## src/rtl/bus_arbiter_wdt_if.sv

```systemverilog
// Shared-bus request/grant bundle between the bus masters and the arbiter.
// The arbiter side uses the slave modport; the requesters use the master modport.
interface bus_arbiter_wdt_if #(
    parameter int NUM_MASTERS = 4,
    parameter int OWNER_W     = 2
);
    logic [NUM_MASTERS-1:0] m_req_;
    logic [NUM_MASTERS-1:0] m_grnt_;
    logic [OWNER_W-1:0]     owner;
    logic                   bus_as_;
    logic                   bus_rdy_;

    modport master (
        output m_req_, bus_as_, bus_rdy_,
        input  m_grnt_, owner
    );

    modport slave (
        input  m_req_, bus_as_, bus_rdy_,
        output m_grnt_, owner
    );
endinterface

```

## src/rtl/bus_arbiter_wdt.sv

```systemverilog
// Round-robin system-bus arbiter with a watchdog that revokes the grant from
// a master left waiting on a slave that never asserts bus_rdy_.
//
// state  | meaning
// IDLE   | no grant outstanding, waiting for an eligible request
// GRANT  | one master owns the bus, watchdog counting wait cycles
// REVOKE | one dead cycle with all grants high after a watchdog timeout
module bus_arbiter_wdt #(
    parameter int NUM_MASTERS = 4,
    parameter int OWNER_W     = 2,
    parameter int TIMEOUT     = 255,
    parameter int TO_W        = 8
) (
    input  logic                clk,
    input  logic                reset_,
    bus_arbiter_wdt_if.slave    bus,
    output logic                busy,
    output logic                timeout_err,
    output logic [OWNER_W-1:0]  err_master
);

    typedef enum logic [1:0] {
        IDLE   = 2'd0,
        GRANT  = 2'd1,
        REVOKE = 2'd2
    } state_t;

    state_t                 state, state_nxt;
    logic [NUM_MASTERS-1:0] grnt_, grnt_nxt_;
    logic [NUM_MASTERS-1:0] mask, mask_nxt, mask_set;
    logic [OWNER_W-1:0]     owner_r, owner_nxt;
    logic [OWNER_W-1:0]     last, last_nxt;
    logic [OWNER_W-1:0]     err_master_r, err_master_nxt;
    logic [TO_W-1:0]        wait_cnt, wait_cnt_nxt;
    logic                   timeout_err_r, timeout_err_nxt;
    logic                   busy_r, busy_nxt;

    logic [NUM_MASTERS-1:0] eligible;
    logic                   pick_vld;
    logic [OWNER_W-1:0]     pick;
    logic                   released;
    logic                   wait_cyc;
    logic                   timeout;

    assign eligible = ~bus.m_req_ & ~mask;
    assign released = bus.m_req_[owner_r];
    assign wait_cyc = (state == GRANT) && !bus.bus_as_ && bus.bus_rdy_;
    assign timeout  = wait_cyc && (wait_cnt == TO_W'(TIMEOUT - 1));

    // A releasing owner has req_ high, so it is never in the eligible set here.
    always_comb begin
        int idx;
        idx      = 0;
        pick_vld = 1'b0;
        pick     = '0;
        for (int k = 1; k <= NUM_MASTERS; k++) begin
            idx = int'(last) + k;
            if (idx >= NUM_MASTERS) idx = idx - NUM_MASTERS;
            if (!pick_vld && eligible[idx[OWNER_W-1:0]]) begin
                pick_vld = 1'b1;
                pick     = OWNER_W'(idx);
            end
        end
    end

    always_ff @(posedge clk) begin
        if (!reset_) begin
            state         <= IDLE;
            grnt_         <= '1;
            owner_r       <= '0;
            last          <= OWNER_W'(NUM_MASTERS - 1);
            mask          <= '0;
            wait_cnt      <= '0;
            timeout_err_r <= 1'b0;
            err_master_r  <= '0;
            busy_r        <= 1'b0;
        end else begin
            state         <= state_nxt;
            grnt_         <= grnt_nxt_;
            owner_r       <= owner_nxt;
            last          <= last_nxt;
            mask          <= mask_nxt;
            wait_cnt      <= wait_cnt_nxt;
            timeout_err_r <= timeout_err_nxt;
            err_master_r  <= err_master_nxt;
            busy_r        <= busy_nxt;
        end
    end

    always_comb begin
        state_nxt = state;
        case (state)
            IDLE:    if (pick_vld) state_nxt = GRANT;
            GRANT: begin
                if (timeout)       state_nxt = REVOKE;
                else if (released) state_nxt = pick_vld ? GRANT : IDLE;
            end
            REVOKE:  state_nxt = IDLE;
            default: state_nxt = IDLE;
        endcase
    end

    always_comb begin
        grnt_nxt_       = grnt_;
        owner_nxt       = owner_r;
        last_nxt        = last;
        mask_set        = '0;
        wait_cnt_nxt    = '0;
        timeout_err_nxt = 1'b0;
        err_master_nxt  = err_master_r;
        case (state)
            IDLE: begin
                if (pick_vld) begin
                    grnt_nxt_       = '1;
                    grnt_nxt_[pick] = 1'b0;
                    owner_nxt       = pick;
                    last_nxt        = pick;
                end
            end
            GRANT: begin
                if (timeout) begin
                    grnt_nxt_         = '1;
                    timeout_err_nxt   = 1'b1;
                    err_master_nxt    = owner_r;
                    mask_set[owner_r] = 1'b1;
                end else if (released) begin
                    grnt_nxt_ = '1;
                    if (pick_vld) begin
                        grnt_nxt_[pick] = 1'b0;
                        owner_nxt       = pick;
                        last_nxt        = pick;
                    end
                end else if (wait_cyc) begin
                    wait_cnt_nxt = wait_cnt + TO_W'(1);
                end
            end
            default: grnt_nxt_ = '1;
        endcase
        // Mask set and clear may coincide; a high req_ always wins.
        mask_nxt = (mask | mask_set) & ~bus.m_req_;
        busy_nxt = (state_nxt != IDLE);
    end

    assign bus.m_grnt_ = grnt_;
    assign bus.owner   = owner_r;
    assign busy        = busy_r;
    assign timeout_err = timeout_err_r;
    assign err_master  = err_master_r;

endmodule

```

## src/flat_wrapper.sv

```systemverilog
// flat-port wrapper written by rule: the top's interface ports become plain ports
module bus_arbiter_wdt_flat 
#(
    parameter int NUM_MASTERS = 4,
    parameter int OWNER_W     = 2,
    parameter int TIMEOUT     = 255,
    parameter int TO_W        = 8
)
  (clk, reset_, busy, timeout_err, err_master, bus_m_req_, bus_bus_as_, bus_bus_rdy_, bus_m_grnt_, bus_owner);
  bus_arbiter_wdt_if #(.NUM_MASTERS(NUM_MASTERS), .OWNER_W(OWNER_W)) bus_i ();
  input  logic clk;
  input  logic reset_;
  output logic busy;
  output logic timeout_err;
  output logic [OWNER_W-1:0] err_master;
  input wire logic [$bits(bus_i.m_req_)-1:0] bus_m_req_;
  input wire logic [$bits(bus_i.bus_as_)-1:0] bus_bus_as_;
  input wire logic [$bits(bus_i.bus_rdy_)-1:0] bus_bus_rdy_;
  output wire logic [$bits(bus_i.m_grnt_)-1:0] bus_m_grnt_;
  output wire logic [$bits(bus_i.owner)-1:0] bus_owner;
  assign bus_i.m_req_ = bus_m_req_;
  assign bus_i.bus_as_ = bus_bus_as_;
  assign bus_i.bus_rdy_ = bus_bus_rdy_;
  assign bus_m_grnt_ = bus_i.m_grnt_;
  assign bus_owner = bus_i.owner;
  bus_arbiter_wdt #(.NUM_MASTERS(NUM_MASTERS), .OWNER_W(OWNER_W), .TIMEOUT(TIMEOUT), .TO_W(TO_W)) u_core (.clk(clk), .reset_(reset_), .bus(bus_i), .busy(busy), .timeout_err(timeout_err), .err_master(err_master));
endmodule
```

## config.mk

```make
export PLATFORM = ihp-sg13g2
export DESIGN_NAME = bus_arbiter_wdt_flat
export DESIGN_NICKNAME = d
export VERILOG_FILES = /design/src/rtl/bus_arbiter_wdt_if.sv /design/src/rtl/bus_arbiter_wdt.sv /design/src/flat_wrapper.sv
export SDC_FILE = /design/constraint.sdc
export NUM_CORES = 1
export LEC_CHECK = 0
export BUFFER_PORTS_ARGS = -buffer_cell sg13g2_buf_2
export CORE_MARGIN = 20
export CORE_UTILIZATION = 61
export DETAILED_ROUTE_END_ITERATION = 12
export HOLD_SLACK_MARGIN = 0.12
export PLACE_DENSITY = 0.85
export SLEW_MARGIN = 20
export SYNTH_ARGS = -nofsm -noshare
export SYNTH_HDL_FRONTEND = slang
export SYNTH_SLANG_ARGS = --single-unit
```

## constraint.sdc

```tcl
create_clock -name clk -period 1.8 [get_ports clk]
set_clock_uncertainty 0.05 [all_clocks]
set_input_delay 0.45 -clock clk [delete_from_list [all_inputs] [get_ports clk]]
set_output_delay 0.45 -clock clk [all_outputs]
set_load 0.005 [all_outputs]
```

==> results of run 1 <==
==> Yosys cell counts <==
cell type,instances
a21oi_1,12
buf_2,1
or4_1,1
and4_2,1
buf_1,2
and3_1,5
nor2b_1,2
a221oi_1,5
and4_1,3
xor2_1,2
mux4_1,1
tiehi,1
a21o_1,4
or3_1,2
nor2_1,7
nor3_1,9
nor4_2,1
xnor2_1,5
nand2b_1,3
buf_4,3
dfrbpq_1,26
inv_1,14
nand3_1,5
or2_1,9
and2_1,8
nand4_1,4
nand2_1,5
o21ai_1,9
==> final timing paths <==
| path | end | slack, ns | from | depth (start not counted) |
|---|---|---|---|---|
| setup / recovery | u_core.bus.m_grnt_[2]$_SDFFE_PN1P_ | 0.42 | u_core.wait_cnt[1]$_SDFF_PP0_ | 5 |
| hold / removal | u_core.mask[3]$_SDFF_PN0_ | 0.25 | u_core.mask[3]$_SDFF_PN0_ | 2 |
| setup reg to reg | u_core.bus.m_grnt_[2]$_SDFFE_PN1P_ | 0.42 | u_core.wait_cnt[1]$_SDFF_PP0_ | 5 |
| hold reg to reg | u_core.mask[3]$_SDFF_PN0_ | 0.25 | u_core.mask[3]$_SDFF_PN0_ | 2 |
==> metal layers <==
metal   vias up  part of all wire [%]  GRT usage [%]
Metal5        -                  0.56              0
Metal4        2                   7.4          0.498
Metal3       61                    38           8.07
Metal1      616                     -              -
Metal2      507                    54           16.4
==> stage by stage <==
stage                     hold slack [ns]  power, mW  instance area [sq um]  worst slack (ns)  cells
after floorplan                     0.213      0.899                   2700             0.472    175
after global placement              0.229      0.932                   2840             0.279    193
after detailed placement            0.240      0.939                   2840             0.231    193
after CTS                           0.262       1.11                   2900             0.410    200
after global routing                0.284       1.14                   2900             0.275    200
final                               0.255       1.10                   2900             0.416    200
==> flip-flops by register name, indices dropped and copies added, names as in the netlist <==
name	cells
u_core.wait_cnt	8
u_core.last	2
u_core.timeout_err	1
u_core.err_master	2
u_core.bus.m_grnt_	4
u_core.busy	1
u_core.state	2
u_core.mask	4
u_core.bus.owner	2
==> power by group through the flow <==
stage	clock network, mW	logic [mW]	registers, mW
floorplan	0	0.0802	0.818
global placement	0	0.110	0.822
detailed placement	0	0.116	0.823
CTS	0.183	0.116	0.806
global route	0.203	0.131	0.807
finish	0.178	0.118	0.807
==> area by class of cell <==
cell class | count | area (sq um)
Sequential cell | 26 | 1270
Tie cell | 26 | 189
Clock inverter | 2 | 10.9
Fill cell | 168 | 965
Inverter | 14 | 76.2
Multi-Input combinational cell | 103 | 1100
Clock buffer | 5 | 45.4
Timing Repair Buffer | 24 | 205
==> kinds of logic after synthesis <==
family                 after synthesis
AO/OA/AOI/OAI                       30
XOR/XNOR                             7
buffers and inverters               20
flip-flops                          26
multiplexers                         1
other                                1
AND/OR/NAND/NOR                     65
==> critical path, cell delays in order, from the launching register on <==
cell	delay, ns
dfrbpq_1	0.23
and4_2	0.22
nand4_1	0.25
o21ai_1	0.27
a21oi_1	0.12
o21ai_1	0.12
==> metrics.txt, run 1 <==
num rows 16; largest net degree at the start of global routing 9; largest family of logic cells by synthesized area simple AND/OR/NAND/NOR gates; CP startpoint kind flop; Synth area leaders dfrbpq_1 (51%), a21oi_1 (4.3%), nor3_1 (3.2%); share of cells above drive strength 1 12.0%; sw frac 17.9%; endpoints failing setup 0; CTS Hold Buffers Added 0; Post-DRT Antenna Nets 0; first-pass GRT wire length roughly 7.0 mm; Worst-path clk slew 0.08 ns; Max-Cap Viols 0; die extent in y 104 um; Fin. Hold Viols 0; count of boundary I/O pins 18; Int Pwr 0.904 mW; TritonCTS clock tree done; Worst Hold Class reg -> reg; Sequential Power Share 73.2%; sequential share of the synthesized area 50.5%; Starting DRT DRC Count 143; Compound-Gate Fraction of Synth Area 12.5%; Via density 5.93; Synth area leader dfrbpq_1; switching power 0.198 mW; Util after Layout 75.0%; XOR/XNOR Fraction of Synth Area 4.03%; Yosys top cell area share approximately half; RD Place Congestion 0.520; synth unique cells 28; critical path data arrival time 1.42 ns; gr usage total under 10%; Post-CTS Setup Bufs 0; initial antenna violation count 0; fin. max-slew vios 0; I/O Buffers 17; Layout area overhead 14.9%; CTS max path bufs 2; Wirelength per Cell 21.3 um; RSZ-0062 raised after global routing false; final worst-path cycle share 76.9%; DRT Pass-1 Iters 4; final WL 4.26 mm; Setup Crit Path Kind reg -> reg; CP max FO 5; Synth Cell Area 0.00252 sq mm; synthesis-stage register bit count 26; Worst-Skew Late Latency 0.21 ns; min cycle time layout 1.38 ns; routed wl Metal4 316 um; H-tree depth 2; Metal3 WL 1.61 mm; clock root buffer buf_2; # clock sinks 26; Ant. Diodes 0; Pleak between 70 and 80 nW; # Taps 0; number of global-route vias before repair between 1000 and 1500; Die X 104 um; final net count between 200 and 250; worst endpoint required time 1.83 ns; grt total ovfl 0; max-fanout violation count 0; status finished clean; critical path endpoint category flop; f_max 723 MHz; drc violations 0; post-synthesis mux area share 1.51%; dpl hpwl 3.48 mm; Least-Margin Pin Slew ~0.33 ns; DRT Metal2 WL 2.31 mm; post-CTS resize count 0; routed vias roughly 1200; peak supply drop 3240 uV; Clk pwr share 16.1%; core area a little under 0.004 sq mm; DIE AREA 0.0109 sq mm; Synth Warn # 1; Avg Synthesized Cell Area 16.8 sq um; Cells after Synth 150; post-synthesis simple-gate area fraction 25.5%; CTS Buf Count 5; combinational share of power 10.7%; Pwr Density 380 mW/mm^2; Slew headroom between 80% and 90%; Starting Density 65.3%; most frequent cells in the layout dfrbpq_1 (26), tiehi (26), buf_2 (22), inv_1 (16), a21oi_1 (12); Setup TNS 0 ns
Power figures use the tool's default switching activity.
==> inputs of run 2 (changes only) <==
--- a/config.mk
+++ b/config.mk
@@ -6,11 +6,12 @@
 export NUM_CORES = 1
 export LEC_CHECK = 0
 export BUFFER_PORTS_ARGS = -buffer_cell sg13g2_buf_2
+export CORE_ASPECT_RATIO = 1.1
 export CORE_MARGIN = 20
-export CORE_UTILIZATION = 61
+export CORE_UTILIZATION = 57
 export DETAILED_ROUTE_END_ITERATION = 12
 export HOLD_SLACK_MARGIN = 0.12
-export PLACE_DENSITY = 0.85
+export PLACE_DENSITY = 0.8
 export SLEW_MARGIN = 20
 export SYNTH_ARGS = -nofsm -noshare
 export SYNTH_HDL_FRONTEND = slang
==> constraint.sdc (replaced) <==
create_clock -name clk -period 1.36 [get_ports clk]
set_clock_uncertainty 0.05 [all_clocks]
set_input_delay 0.34 -clock clk [delete_from_list [all_inputs] [get_ports clk]]
set_output_delay 0.34 -clock clk [all_outputs]
set_load 0.005 [all_outputs]
==> run 2 against run 1 <==
Sequential share of layout area shrank 1.2 points. Clock power rose by 34%. Hold slack gained 0.012 ns. Total power rose by 34%. Largest cell class unchanged. Register-to-register slack got worse by 0.36 ns.
==> metrics.txt, run 2 (synthesized netlist as in run 1, its figures left out) <==
status finished clean; f_max 768 MHz (+6.2%); routed wl Metal4 244 um (-23%); Starting DRT DRC Count 58 (-59%); Worst-path clk slew 0.07 ns (about the same); CTS Hold Buffers Added 0 (unchanged); Finished Cell Area 0.00299 sq mm (+3.4%); Final Power 1.47 mW (+34%); Reg with most FFs u_core.wait_cnt; largest net degree at the start of global routing 9 (unchanged); final net count 219 (+5.3%); final worst-path cycle share 95.8% (+19 points); DRT Metal2 WL 2.50 mm (+8.3%); family with the most delay on the worst path simple AND/OR/NAND/NOR gates; TritonCTS clock tree done; Worst-Skew Late Latency 0.21 ns (about the same); max-fanout violation count 0 (unchanged); Max-Cap Viols 0 (unchanged); Layout area overhead 18.8%; critical path endpoint category flop; num rows 17 (+1); endpoints failing setup 0 (unchanged); R2R Setup Slk 0.06 ns (-0.36 ns); final WL 4.30 mm (+0.77%); share of cells above drive strength 1 16.1% (+4.1 points); critical path data arrival time 1.35 ns (-0.07 ns); Buffers & Inverters on Critical Path 1 (+1); reg2reg start u_core.wait_cnt[3]$_SDFF_PP0_; peak supply drop 4240 uV (+31%); Pleak 82.1 nW (+9.9%); CP max stage delay 0.22 ns (-0.05 ns); gr usage total 5.52% (-0.42 points); number of global-route vias before repair 1189 (+2.0%); # Taps 0 (unchanged); CP max FO 7 (+2); Starting Density 62.4% (-2.9 points); # clock sinks 26 (unchanged); Pwr Density 493 mW/mm^2 (+29%); first-pass GRT wire length 6.96 mm (-0.20%); worst reg-to-reg path cell count 6 (+1); Slowest cell on crit path and4_2; Via density 5.82 (-1.9%); Fin. Hold Viols 0 (unchanged); Metal3 WL 1.55 mm (-3.8%); count of boundary I/O pins 18 (unchanged); dpl hpwl 3.42 mm (-1.5%); Slew headroom 91.9% (+4.9 points); DIE AREA 0.0113 sq mm (+4.4%); DRT Pass-1 Iters 4 (unchanged); most frequent cells in the layout buf_2 (28), tiehi (26), dfrbpq_1 (22), inv_1 (16); CP startpoint kind flop; clock root buffer buf_2; commonest non-fill, non-tap cell in the layout buf_2; Setup Crit Path Kind reg -> reg; max FFs per register 8 (unchanged); worst endpoint required time 1.40 ns (-0.43 ns); initial antenna violation count 0 (unchanged); die extent in y 110 um (+5.2%); Least-Margin Pin Slew 0.204 ns (-0.122 ns); Ant. Diodes 0 (unchanged); RD Place Congestion 0.464 (-11%); CP startpoint u_core.wait_cnt[3]$_SDFF_PP0_; I/O Buffers 17 (unchanged); routed vias 1228 (+3.5%); fin. max-slew vios 0 (unchanged); Wirelength per Cell 20.4 um (-4.5%); CTS Buf Count 5 (unchanged); Die X 103 um (-0.84%); Area after DPL 0.00290 sq mm (+2.3%); drc violations 0 (unchanged); CTS max path bufs 2 (unchanged); Worst Hold Class reg -> reg; Post-DRT Antenna Nets 0 (unchanged); CP cell instances and4_2, nand4_1, buf_2, nor2_1, nor3_1, a21o_1; H-tree depth 2 (unchanged); worst hold stages 2 (unchanged); core area 0.00404 sq mm (+4.7%); grt total ovfl 0 (unchanged); min cycle time layout 1.30 ns (-0.0808 ns); Hold Startpoint u_core.err_master[1]$_SDFFE_PN0P_; WP depth 6 (+1)
==> run 2: timing repair <==
action,4_1_cts,5_1_grt
setup buffers,0,3
gates resized for setup,0,5
endpoints found under the setup margin,0,12
hold endpoints to repair,0,0
==> run 2: final cells by class <==
type                    count  area [sq um]
flip-flops and latches     26          1280
clock buffers               5          45.4
fillers                   173          1050
multi-input cells         103          1100
tie cells                  26           189
clock inverters             2          10.9
inverters                  14          76.2
repair buffers             35           296
==> run 2: routing by layer <==
| metal | GRT usage (%) | up-vias | share of wire [%] |
|---|---|---|---|
| Metal1 | - | 641 | - |
| Metal3 | 7.29 | 46 | 36 |
| Metal5 | 0 | - | 0 |
| Metal4 | 0 | 0 | 5.7 |
| Metal2 | 15.9 | 541 | 58 |
==> run 2: power breakdown <==
part           switching [mW]  internal (mW)
combinational          0.0930         0.0834
sequential             0.0155           1.04
clock                   0.159         0.0786
==> run 2: tightest hold or removal path: stages, from the launching register on <==
cell,delay [ns]
dfrbpq_1,0.20
o21ai_1,0.04
a21oi_1,0.05
==> run 2: through the flow <==
| stage | TNS (ns) | std cells | utilization, % | setup slack (ns) | hold WS [ns] |
|---|---|---|---|---|---|
| 2_1_floorplan | 0 | 175 | - | 0.142 | 0.213 |
| 3_3_place_gp | 0 | 201 | 71.9 | 0.00929 | 0.228 |
| 3_5_place_dp | -0.000499 | 201 | 71.9 | -0.000499 | 0.253 |
| 4_1_cts | 0 | 208 | 73.3 | 0.0133 | 0.260 |
| 5_1_grt | -0.0632 | 211 | 74.1 | -0.0196 | 0.260 |
| 6_report | 0 | 211 | 74.1 | 0.0571 | 0.267 |
==> run 2: path summary, 6_finish.rpt <==
| check | to |
|---|---|
| hold reg to reg | u_core.err_master[1]$_SDFFE_PN0P_ |
| hold / removal | u_core.err_master[1]$_SDFFE_PN0P_ |
| setup reg to reg | u_core.busy$_SDFF_PN0_ |
| setup / recovery | u_core.busy$_SDFF_PN0_ |
==> inputs of run 3 (changes only) <==
--- a/config.mk
+++ b/config.mk
@@ -11,6 +11,7 @@
 export CORE_UTILIZATION = 57
 export DETAILED_ROUTE_END_ITERATION = 12
 export HOLD_SLACK_MARGIN = 0.12
+export MAX_ROUTING_LAYER = Metal4
 export PLACE_DENSITY = 0.8
 export SLEW_MARGIN = 20
 export SYNTH_ARGS = -nofsm -noshare
==> run 3 against run 2 <==
Final cell count up 1.4%. First-iteration DRC count up 50%. Wire length increased by 1.4%. Sequential share of layout area decreased by 0.38 points. Total power down 0.20%. Maximum frequency rose by 1.9%. Via count grew 0.49%. Clock power is 2% lower. Count of clock-buffer cells in the layout unchanged. Die area did not move. Core utilization is 0.45 points higher. Register-to-register slack improved by 0.02 ns. Critical path type unchanged.
==> metrics.txt, run 3 (synthesized netlist as in run 1, its figures left out) <==
Die X 103 um (unchanged); Pleak 80.7 nW (-1.7%); dpl hpwl 3.42 mm (unchanged); commonest non-fill, non-tap cell in the layout buf_2; max FFs per register 8 (unchanged); Post-DRT Antenna Nets 0 (unchanged); first-pass GRT wire length 6.95 mm (-0.20%); count of boundary I/O pins 18 (unchanged); min cycle time layout 1.28 ns (-0.0242 ns); # clock sinks 26 (unchanged); routed vias 1234 (+0.49%); Least-Margin Pin Slew 0.210 ns (+0.00561 ns); Layout area overhead 19.5%; final worst-path cycle share 94.0% (-1.8 points); die extent in y 110 um (unchanged); Wirelength per Cell 20.4 um (about the same); Via density 5.77 (-0.92%); Reg with most FFs u_core.wait_cnt; num rows 17 (unchanged); TritonCTS clock tree done; pre-CTS setup slack -0.000499 ns (unchanged); largest net degree at the start of global routing 9 (unchanged); routed wl Metal4 228 um (-6.6%); Ant. Diodes 0 (unchanged); Post-Place Cells 201 (unchanged); Pwr Density 489 mW/mm^2 (-0.80%); Metal3 WL 1.57 mm (+1.0%); Area after DPL 0.00290 sq mm (unchanged); final WL 4.36 mm (+1.4%); worst setup margin 0.0813 ns (+0.0242 ns); initial antenna violation count 0 (unchanged); Final Power 1.47 mW (-0.20%); Non-Filler Instances 214 (+1.4%); clock root buffer buf_2; peak supply drop 4110 uV (-3.0%); endpoints failing setup 0 (unchanged); Starting Density 62.4% (unchanged); critical path data arrival time 1.32 ns (-0.03 ns); DIE AREA 0.0113 sq mm (unchanged); RD Place Congestion 0.571 (+23%); Worst-Skew Late Latency 0.20 ns (about the same); grt total ovfl 0 (unchanged); Slew headroom 91.6% (-0.22 points); H-tree depth 2 (unchanged); DRT Pass-1 Iters 4 (unchanged); number of global-route vias before repair 1211 (+1.9%); final net count 222 (+1.4%); CTS max path bufs 2 (unchanged); Layout fillers 174 (+0.58%); critical path endpoint category flop; f_max 782 MHz (+1.9%); Worst-path clk slew 0.07 ns (about the same); gr usage total 7.67% (+2.1 points); core area 0.00404 sq mm (unchanged); Fin. Hold Viols 0 (unchanged); DRT Metal2 WL 2.56 mm (+2.4%); Finished Cell Area 0.00301 sq mm (+0.61%); most frequent cells in the layout buf_2 (28), tiehi (26), dfrbpq_1 (24), inv_1 (16), buf_1 (15); max-fanout violation count 0 (unchanged); CP startpoint kind flop; share of cells above drive strength 1 15.0% (-1.2 points); drc violations 0 (unchanged); worst endpoint required time 1.40 ns (about the same); I/O Buffers 17 (unchanged); Max-Cap Viols 0 (unchanged); Setup Crit Path Kind reg -> reg; fin. max-slew vios 0 (unchanged); CP max FO 6 (-1); CTS Hold Buffers Added 0 (unchanged); CTS Buf Count 5 (unchanged); # Taps 0 (unchanged); status finished clean; Worst Hold Class reg -> reg; Starting DRT DRC Count 87 (+50%)
[run 3: stage by stage]
step	hold WS, ns	TNS, ns	util (%)
after floorplan	0.213	0	-
after global placement	0.228	0	71.9
after detailed placement	0.253	-0.000499	71.9
after CTS	0.260	0	73.3
after global routing	0.260	-0.0159	74.5
final	0.267	0	74.5
[run 3: final timing paths]
kind                                                        start                                 to  slack, ns  depth (start not counted)
worst max-delay path                u_core.wait_cnt[1]$_SDFF_PP0_             u_core.busy$_SDFF_PN0_       0.08                          6
worst min register to register  u_core.err_master[1]$_SDFFE_PN0P_  u_core.err_master[1]$_SDFFE_PN0P_       0.27                          2
worst min-delay path            u_core.err_master[1]$_SDFFE_PN0P_  u_core.err_master[1]$_SDFFE_PN0P_       0.27                          2
worst max register to register      u_core.wait_cnt[1]$_SDFF_PP0_             u_core.busy$_SDFF_PN0_       0.08                          6
[run 3: layout make-up]
class                      instances  area, sq um  share of cell area [%]
sequential                        26         1280                    42.4
multi-input combinational        103         1100                    36.4
timing repair buffer              38          318                    10.5
tie                               26          189                    6.27
inverter                          14         76.2                    2.53
clock buffer                       5         45.4                    1.51
clock inverter                     2         10.9                   0.361
[run 3: power breakdown]
group / total, mW / switching [mW] / internal (mW)
logic: 0.177 / 0.0938 / 0.0833
registers: 1.06 / 0.0155 / 1.04
clock network: 0.234 / 0.155 / 0.0786
[run 3: routing by layer]
| metal | track usage [%] | part of all wire [%] | vias up |
|---|---|---|---|
| Metal5 | - | 0 | - |
| Metal2 | 15.7 | 59 | 545 |
| Metal3 | 7.39 | 36 | 44 |
| Metal4 | 0 | 5.2 | 0 |
| Metal1 | - | - | 645 |
[run 3: what timing repair did]
item | CTS | global route
setup buffers | 0 | 6
hold endpoints to repair | 0 | 0
setup endpoints to repair | 0 | 12
resized for setup | 0 | 3
[run 3: critical path: stages (launching register included)]
cell,delay (ns)
dfrbpq_1,0.23
and4_2,0.21
nand4_1,0.12
buf_2,0.12
nor2_1,0.18
nor3_1,0.12
a21o_1,0.14
